`src/rtl/serial_bit_reverser8.sv`:
```
// Handshaked serial bit-order engine: accepts a word, shifts it LSB-first through
// a serial path, and rebuilds it bit-reversed (mode=1) or in original order (mode=0).
module serial_bit_reverser8 #(
  parameter int WIDTH = 8,
  parameter int CNT_W = 3
) (
  input  logic             clk,
  input  logic             rst_n,
  input  logic [WIDTH-1:0] din,
  input  logic             mode,
  input  logic             in_valid,
  output logic             in_ready,
  output logic [WIDTH-1:0] dout,
  output logic             out_valid,
  input  logic             out_ready,
  output logic             busy
);

  typedef enum logic [1:0] {
    S_IDLE  = 2'd0,
    S_SHIFT = 2'd1,
    S_HOLD  = 2'd2
  } state_t;

  state_t           r_state;
  logic [WIDTH-1:0] r_src;
  logic [WIDTH-1:0] r_dst;
  logic [WIDTH-1:0] r_dout;
  logic [CNT_W-1:0] r_cnt;
  logic             r_mode;
  logic             r_out_valid;
  logic             r_busy;

  logic [WIDTH-1:0] w_dst_next;
  logic             w_last;

  // Reverse appends at the LSB so the first bit out ends at the MSB; pass
  // inserts at the MSB so the first bit out lands back at bit 0.
  assign w_dst_next = r_mode ? {r_dst[WIDTH-2:0], r_src[0]}
                             : {r_src[0], r_dst[WIDTH-1:1]};
  assign w_last     = (r_cnt == CNT_W'(WIDTH - 1));

  // NOTE: all state here uses non-blocking assignments so every register
  // samples pre-edge values; blocking would make r_dst see the shifted r_src.
  always_ff @(posedge clk or negedge rst_n) begin
    if (!rst_n) begin
      r_state     <= S_IDLE;
      r_src       <= '0;
      r_dst       <= '0;
      r_dout      <= '0;
      r_cnt       <= '0;
      r_mode      <= 1'b0;
      r_out_valid <= 1'b0;
      r_busy      <= 1'b0;
    end else begin
      case (r_state)
        S_IDLE: begin
          if (in_valid) begin
            r_src   <= din;
            r_mode  <= mode;
            r_dst   <= '0;
            r_cnt   <= '0;
            r_busy  <= 1'b1;
            r_state <= S_SHIFT;
          end
        end
        S_SHIFT: begin
          r_src <= r_src >> 1;
          r_dst <= w_dst_next;
          if (w_last) begin
            r_dout      <= w_dst_next;
            r_out_valid <= 1'b1;
            r_state     <= S_HOLD;
          end else begin
            r_cnt <= r_cnt + CNT_W'(1);
          end
        end
        S_HOLD: begin
          if (out_ready) begin
            r_out_valid <= 1'b0;
            r_busy      <= 1'b0;
            r_state     <= S_IDLE;
          end
        end
        default: begin
          r_state <= S_IDLE;
        end
      endcase
    end
  end

  // Gated by rst_n so the block never advertises readiness while held in reset.
  assign in_ready  = rst_n && (r_state == S_IDLE);
  assign dout      = r_dout;
  assign out_valid = r_out_valid;
  assign busy      = r_busy;

endmodule

```
`config.mk`:
```
export PLATFORM = ihp-sg13g2
export DESIGN_NAME = serial_bit_reverser8
export DESIGN_NICKNAME = d
export VERILOG_FILES = /design/src/rtl/serial_bit_reverser8.sv
export SDC_FILE = /design/constraint.sdc
export NUM_CORES = 1
export LEC_CHECK = 0
export BUFFER_PORTS_ARGS = -buffer_cell sg13g2_buf_4
export CAP_MARGIN = 20
export CORE_MARGIN = 22
export CORE_UTILIZATION = 45
export DETAILED_ROUTE_END_ITERATION = 6
export PLACE_DENSITY = 0.67
export SLEW_MARGIN = 30
export SYNTH_ARGS = -nofsm -noshare
export SYNTH_HDL_FRONTEND = slang
export SYNTH_SLANG_ARGS = --single-unit
```
`constraint.sdc`:
```
create_clock -name clk -period 1.2 [get_ports clk]
set_clock_uncertainty 0.1 [all_clocks]
set_input_delay 0.24 -clock clk [delete_from_list [all_inputs] [get_ports clk]]
set_output_delay 0.24 -clock clk [all_outputs]
set_load 0.02 [all_outputs]
```
==> results.ini, run 1 <==
[outcome]
status=finished, final reports clean

[grt]
grt_remaining_overflow=0
grt_pass1_vias=1112
grt_max_degree=9
antenna_found_initial=0
grt_pass1_wl_mm=7.02
grt_usage=0.0432

[clock_network]
numCtsBuffers=9
cts_sinks=32
cts.clk_slew.worst_paths_ps=40
clock_latency_ps=220
ctsHtreeMaxLevel=3
cts_resized=1
cts_tree=built
cts_hold_buf=0
cts_setup_buffers=0
cts_root_buf=buf_4
clockBufferDepth=2

[layout]
final_core_util=0.548
design_area_um2=3240
fin_nets=176
final_layout_size_suffix_gt1_frac=0.261
fin_cells=161
n_antenna_cell=0
syn_to_final_growth_pct=16.1

[yosys]
synth_comb_area_leader=multiplexers
ys_warn_count=1
synth_compound_area_frac=0.0819
avgSynthCellArea_um2=22.7
synth_cell_types=22
syn_inst=123
ys_ff_latch=32
synth_xor_area_frac=0
syn_area_um2=2790
seq_area_frac_synth=0.561
synthMuxAreaShare=0.201
yosys.area_share.simple=0.0910
syn-num-nets=136

[floorplanning]
die-area_um2=15100
rows=20
io_pins=24
die_x_um=123
coreArea_um2=5910
die_y_um=123
initial_utilization=0.472
nWellTaps=0

[min_path]
hold_depth=2
hold_class=input port to register

[pwr]
p_per_area_nw_per_um2=1290
vdd_drop_max_mv=8.05
power.leakage_nw=190

[place]
placedCellCount=152
hpwl_mm=3.18
place_congestion=0.490
place_area_um2=3110
port_buffers=23

[sta]
timing.fmax_ghz=0.884
period_needed_ps=1130
tns_ps=0
fin_crit_sh=0.943
rsz0062_at_grt=no
setup_viol=0
fanout_violations=0
slew_viol_final=0
hold_violations=0
holdWs_ps=113
max-slew-margin-rel=0.909
tightest_slew_ps=227

[routing]
ant_nets=0
wl_metal2_mm=2.38
firstDrtPassIters=2
vias=975
routed_wl_mm=4.24
routed_via_density=6.06
wl_metal4_um=15
drt_iter0_drc=39
wl_per_cell_um=26.3
wl_metal3_mm=1.85
drc=0

[setup_path]
required_ps=860
endpoint_kind=output port
worstPathArrival_ps=790
r2r_cells=4
crit_path_start_kind=register
cp_max_fo=7
setup.worst_path.class=register to output port

[flow_run]
drv_cap=0

## placed cells by master (no fill, tap or decap)
cell type,n
buf_4,32
mux2_1,31
dfrbpq_1,31
a21o_1,10
and2_1,8
a21oi_1,7
nand2b_1,6
buf_1,6
inv_1,5
buf_2,5
nand2_1,3
o21ai_1,3
nor3_1,2
nor2b_1,2
buf_8,2
nor3_2,1
nor2b_2,1
nand4_1,1
or2_1,1
a22oi_1,1
nor2_1,1
nand3b_1,1
dfrbpq_2,1
## where the power goes
part | total (mW) | internal, mW | switching (mW)
combinational | 1.40 | 0.857 | 0.547
sequential | 2.27 | 2.08 | 0.196
clock | 0.518 | 0.274 | 0.245
## critical path, stage by stage (launching register included)
cell and delay (ps):
dfrbpq_2 210, buf_2 110, nor3_1 110, buf_4 130
## layer usage
| layer | vias up | share of wire | GRT usage |
|---|---|---|---|
| Metal2 | 446 | 0.56 | 0.111 |
| Metal3 | 4 | 0.44 | 0.0673 |
| Metal1 | 525 | - | - |
| Metal5 | - | 0 | 0 |
| Metal4 | 0 | 0.0035 | 0 |
## cells in the mapped netlist, drive strengths merged
cell type  number  area (um^2)
nand2b          6         54.4
mux2           31          562
inv             5         27.2
nand4           1         10.9
nor2            1         7.26
and2            8         72.6
buf             7          152
or2             1         9.07
nand2           3         21.8
a21o           10          127
o21ai           3         27.2
nor2b           3         30.8
a21oi           7         63.5
nand3b          1         12.7
nor3            3         34.5
a22oi           1         10.8
dfrbpq         32         1570
## worst paths after layout
| check | from | endpoint | slack [ps] |
|---|---|---|---|
| setup / recovery | r_state[0] | in_ready | 70 |
| hold / removal | mode | r_mode | 110 |
| setup reg to reg | r_state[1] | dout[3] | 150 |
| hold reg to reg | r_src[7] | r_src[7] | 210 |
| max in group asynchronous | rst_n | dout[1] | 470 |
| min in group asynchronous | rst_n | busy | 130 |
## per-stage QoR
step / worst slack, ps / total power, mW
floorplan: 261 / 3.43
global placement: 134 / 3.67
detailed placement: 109 / 3.71
CTS: 22.0 / 4.24
global route: 3.36 / 4.44
finish: 68.6 / 4.20
## registers in the layout (all words and copies together) (netlist names)
| signal | count |
|---|---|
| r_dst | 8 |
| r_cnt | 3 |
| out_valid | 1 |
| r_mode | 1 |
| busy | 1 |
| r_src | 8 |
| dout | 8 |
| r_state | 2 |
## cells by family after synthesis
logic type / Yosys count
compound gates: 21
mux: 31
simple gates: 27
flops: 32
buf+inv: 12
## final cells by class
class	instances	area [um^2]
inverter	5	27.2
timing repair buffer	36	470
clock buffer	9	131
fill	312	2670
multi-input combinational	79	1050
sequential	32	1570
(Power assumes the default switching activity.)
==> run 2, diff against run 1 <==
--- a/config.mk
+++ b/config.mk
@@ -8,10 +8,10 @@
 export BUFFER_PORTS_ARGS = -buffer_cell sg13g2_buf_4
 export CAP_MARGIN = 20
 export CORE_MARGIN = 22
-export CORE_UTILIZATION = 45
+export CORE_UTILIZATION = 55
 export DETAILED_ROUTE_END_ITERATION = 6
-export PLACE_DENSITY = 0.67
-export SLEW_MARGIN = 30
+export PLACE_DENSITY = 0.79
+export SLEW_MARGIN = 10
 export SYNTH_ARGS = -nofsm -noshare
 export SYNTH_HDL_FRONTEND = slang
 export SYNTH_SLANG_ARGS = --single-unit
==> run 2 against run 1 <==
Against the previous run: sequential cell count unchanged; first-iteration DRC count increased by 31%; total power is essentially flat; core utilization is 12 points higher; register-to-register slack is essentially flat; routed wire length fell by 4.1%; die area fell by 12%; combinational power about the same; sequential share of layout area about the same; maximum frequency rose by 5.9%; design area shrank 0.17%.
==> results.ini, run 2 (same netlist as run 1, synthesis figures left out) <==
[outcome]
status=finished, final reports clean

[pwr]
power.leakage_nw=123  ; -35%
p_per_area_nw_per_um2=1300  ; +0.14%
vdd_drop_max_mv=6.53  ; -19%

[layout]
final_core_util=0.670  ; +0.122
fin_cells=160  ; -0.62%
syn_to_final_growth_pct=15.9
n_antenna_cell=0  ; unchanged
final_common_cell=buf_4
final_layout_size_suffix_gt1_frac=0.250  ; -0.0109
fin_nets=175  ; -0.57%
final_cell_mix=buf_4 (33), dfrbpq_1 (32), mux2_1 (31), a21o_1 (10), and2_1 (8)

[grt]
grt_remaining_overflow=0  ; unchanged
grt_pass1_wl_mm=6.74  ; -4.0%
grt_pass1_vias=1112  ; unchanged
grt_usage=0.0457  ; +0.00252
antenna_found_initial=0  ; unchanged
grt_max_degree=9  ; unchanged

[clock_network]
cts_sinks=32  ; unchanged
cts_tree=built
cts_root_buf=buf_4
cts.clk_slew.worst_paths_ps=40  ; about the same
ctsHtreeMaxLevel=3  ; unchanged
clock_latency_ps=220  ; about the same
cts_hold_buf=0  ; unchanged
cts_resized=0  ; -1
clockBufferDepth=2  ; unchanged
cts_setup_buffers=0  ; unchanged
numCtsBuffers=9  ; unchanged

[routing]
wl_per_cell_um=25.4  ; -3.5%
wl_metal4_um=39  ; +160%
vias=959  ; -1.6%
wl_metal3_mm=1.86  ; +0.98%
drt_iter0_drc=51  ; +31%
wl_metal2_mm=2.16  ; -9.2%
ant_nets=0  ; unchanged
routed_wl_mm=4.07  ; -4.1%
firstDrtPassIters=4  ; +2
routed_via_density=5.99  ; -1.0%
drc=0  ; unchanged

[place]
hpwl_mm=3.18  ; about the same
place_ws_ps=124  ; +14.8 ps
port_buffers=23  ; unchanged
place_congestion=0.501  ; +2.2%
placedCellCount=151  ; -0.66%

[floorplanning]
nWellTaps=0  ; unchanged
die_x_um=115  ; -6.1%
coreArea_um2=4830  ; -18%
rows=18  ; -10%
die-area_um2=13300  ; -12%
initial_utilization=0.578  ; +0.106
die_y_um=115  ; -6.1%
io_pins=24  ; unchanged

[sta]
max-slew-margin-rel=0.913  ; +0.00357
tns_ps=0  ; unchanged
hold_violations=0  ; unchanged
slew_viol_final=0  ; unchanged
fin_crit_sh=0.891  ; -0.0523
period_needed_ps=1070  ; -62.8 ps
fanout_violations=0  ; unchanged
tightest_slew_ps=218  ; -8.95 ps
rsz0062_at_grt=no
timing.fmax_ghz=0.936  ; +5.9%
worst_slack_ps=131  ; +62.8 ps
setup_viol=0  ; unchanged

[setup_path]
crit_path_start_kind=register
endpoint_kind=output port
worstPathArrival_ps=730  ; -60 ps
cp_max_fo=8  ; +1
r2r_slack_ps=160  ; about the same
setup.worst_path.class=register to output port
required_ps=860  ; about the same

[min_path]
hold_class=input port to register

[flow_run]
drv_cap=0  ; unchanged

## run 2: layer usage
layer   up-vias  part of all wire  GRT usage
Metal2      425              0.53      0.108
Metal4        0            0.0096          0
Metal3       10              0.46     0.0779
Metal1      524                 -          -
Metal5        -                 0          0
## run 2: area by class of cell
class | count | area [um^2]
clock buffer | 9 | 131
timing repair buffer | 35 | 466
sequential | 32 | 1570
multi-input combinational | 79 | 1050
fill | 228 | 1600
inverter | 5 | 27.2
## run 2: path summary, 6_finish.rpt
kind / from / to / cells past startpoint
hold / removal: mode / r_mode / 2
setup reg to reg: r_state[0] / r_dst[5] / 5
max in group asynchronous: rst_n / dout[7] / 3
min in group asynchronous: rst_n / busy / 1
hold reg to reg: busy / busy / 2
setup / recovery: r_state[1] / in_ready / 2
## run 2: where the power goes
group	total [mW]	internal [mW]	switching [mW]
Clock	0.506	0.273	0.233
Sequential	2.28	2.08	0.205
Combinational	1.41	0.867	0.541
Total	4.20	3.22	0.979
## run 2: stage by stage
stage                     area (um^2)  hold slack (ps)  total power, mW
after floorplan                  2790              179             3.43
after global placement           3110              194             3.68
after detailed placement         3110              197             3.73
after CTS                        3240              113             4.24
after global routing             3240              103             4.42
final                            3240              119             4.20
## run 2: critical path, cell delays in order, from the launching register on
cell      delay, ps
dfrbpq_1        240
nor3_1          140
buf_4           130
==> run 3, diff against run 2 <==
==> constraint.sdc (replaced) <==
create_clock -name clk -period 1.1 [get_ports clk]
set_clock_uncertainty 0.1 [all_clocks]
set_input_delay 0.22 -clock clk [delete_from_list [all_inputs] [get_ports clk]]
set_output_delay 0.22 -clock clk [all_outputs]
set_load 0.02 [all_outputs]
==> run 3 against run 2 <==
Against the previous run: clock power up 10%; count of clock-buffer cells in the layout unchanged; combinational power up 11%; die area unchanged; critical path depth up 1; sequential share of layout area down 0.21 points; critical endpoint unchanged.
==> results.ini, run 3 (same netlist as run 1, synthesis figures left out) <==
[place]
port_buffers=23  ; unchanged
placedCellCount=153  ; +1.3%
place_ws_ps=55.5  ; -68.6 ps
place_congestion=0.496  ; -0.90%
hpwl_mm=3.41  ; +7.0%

[setup_path]
cp_max_fo=5  ; -3
r2r_start=r_state[0]
r2r_slack_ps=60  ; -100 ps
slowest_delay_ps=200  ; -40 ps
slowest_stage=dfrbpq_2
setup.worst_path.class=register to output port
endpoint_kind=output port
worstPathArrival_ps=730  ; about the same
timing.rr.end=dout[5]
required_ps=780  ; -80 ps
worstPathCellList=buf_2 > nor3_2 > buf_4
crit_path_start_kind=register
r2r_cells=4  ; -1

[routing]
ant_nets=0  ; unchanged
wl_per_cell_um=27.0  ; +6.1%
drt_iter0_drc=55  ; +7.8%
routed_wl_mm=4.37  ; +7.5%
wl_metal4_um=42  ; +7.7%
wl_metal3_mm=1.89  ; +1.4%
routed_via_density=6.22  ; +3.7%
vias=1007  ; +5.0%
firstDrtPassIters=4  ; unchanged
drc=0  ; unchanged
wl_metal2_mm=2.43  ; +12%

[sta]
max-slew-margin-rel=0.915  ; +0.00156
rsz0062_at_grt=no
tns_ps=0  ; unchanged
timing.fmax_ghz=0.953
hold_violations=0  ; unchanged
tightest_slew_ps=214  ; -3.91 ps
slew_viol_final=0  ; unchanged
fanout_violations=0  ; unchanged
setup_viol=0  ; unchanged
fin_crit_sh=0.954
period_needed_ps=1050
worst_slack_ps=50.5  ; -80.8 ps

[grt]
grt_pass1_vias=1106  ; -0.54%
grt_usage=0.0493  ; +0.00362
antenna_found_initial=0  ; unchanged
grt_pass1_wl_mm=7.22  ; +7.2%
grt_remaining_overflow=0  ; unchanged
grt_max_degree=9  ; unchanged

[floorplanning]
coreArea_um2=4830  ; unchanged
initial_utilization=0.578  ; unchanged
io_pins=24  ; unchanged
die_x_um=115  ; unchanged
die_y_um=115  ; unchanged
nWellTaps=0  ; unchanged
die-area_um2=13300  ; unchanged
rows=18  ; unchanged

[clock_network]
ctsHtreeMaxLevel=3  ; unchanged
clockBufferDepth=2  ; unchanged
clock_latency_ps=220  ; about the same
cts.clk_slew.worst_paths_ps=40  ; about the same
cts_tree=built
numCtsBuffers=9  ; unchanged
cts_root_buf=buf_4
cts_sinks=32  ; unchanged

[pwr]
power.leakage_nw=122  ; -0.45%
seqPwrFrac=0.538  ; -0.006
pwr-share-clk=0.121  ; about the same
vdd_drop_max_mv=15.3  ; +130%
power.switching_mw=1.10  ; +13%
p_per_area_nw_per_um2=1420  ; +9.4%
p_int_mw=3.51  ; +9.2%
combinationalPowerShare=0.341  ; +0.005
swShare=0.239  ; +0.00554

[layout]
nFillCells=229  ; +0.44%
fin_cells=162  ; +1.3%
final_layout_size_suffix_gt1_frac=0.259  ; +0.00926
n_antenna_cell=0  ; unchanged
fin_nets=177  ; +1.1%
final_common_cell=buf_4
final_cell_mix=buf_4 (32), mux2_1 (31), dfrbpq_1 (31), a21o_1 (10)
final_core_util=0.673  ; +0.00375
syn_to_final_growth_pct=16.6

[flow_run]
drv_cap=0  ; unchanged

[min_path]
hold_class=input port to asynchronous set/reset pin

[outcome]
status=finished, final reports clean

## run 3: per-stage QoR
step / total power, mW / hold WS, ps / cell area (um^2)
after floorplan: 3.74 / 179 / 2790
after global placement: 4.00 / 194 / 3120
after detailed placement: 4.08 / 205 / 3120
after CTS: 4.65 / 100 / 3250
after global routing: 4.85 / 100 / 3260
final: 4.61 / 106 / 3260
## run 3: layer usage
layer,vias to the layer above,GRT usage,part of all wire
Metal1,531,-,-
Metal2,459,0.133,0.56
Metal4,2,0,0.0096
Metal3,15,0.0724,0.43
Metal5,-,0,0.0014
## run 3: what timing repair did
item	in CTS	in global routing
resized for setup	1	1
hold buffers	0	0
pin swaps	0	1
endpoints found under the setup margin	1	1
setup buffers	0	0
## run 3: worst max-delay path by stage
stage                     startpoint  cells after the start        to  slack (ps)
final                     r_state[1]                      3  in_ready          50
after CTS                 r_state[1]                      3  in_ready           9
after floorplan           r_state[0]                      5  r_src[6]         160
after global routing      r_state[1]                      3  in_ready           8
after global placement    r_state[0]                      4   dout[4]          80
after detailed placement  r_state[0]                      4   dout[5]          60
## run 3: critical path: cells and delay by family (launching register included)
kind,cells,cell delay (ps)
flip-flops,1,200
buffers and inverters,2,220
AND/OR/NAND/NOR,1,100
## run 3: cell type report
| cell class | count | area, um^2 | area share |
|---|---|---|---|
| Sequential cell | 32 | 1570 | 0.482 |
| Inverter | 5 | 27.2 | 0.00836 |
| Clock buffer | 9 | 131 | 0.0401 |
| Multi-Input combinational cell | 79 | 1050 | 0.323 |
| Timing Repair Buffer | 37 | 475 | 0.146 |
## run 3: power by group through the flow
stage               Sequential (mW)  Clock, mW  Combinational, mW
global route                   2.52      0.621               1.70
finish                         2.48      0.558               1.57
floorplan                      2.50          0               1.24
detailed placement             2.50          0               1.58
global placement               2.48          0               1.53
CTS                            2.49      0.575               1.58
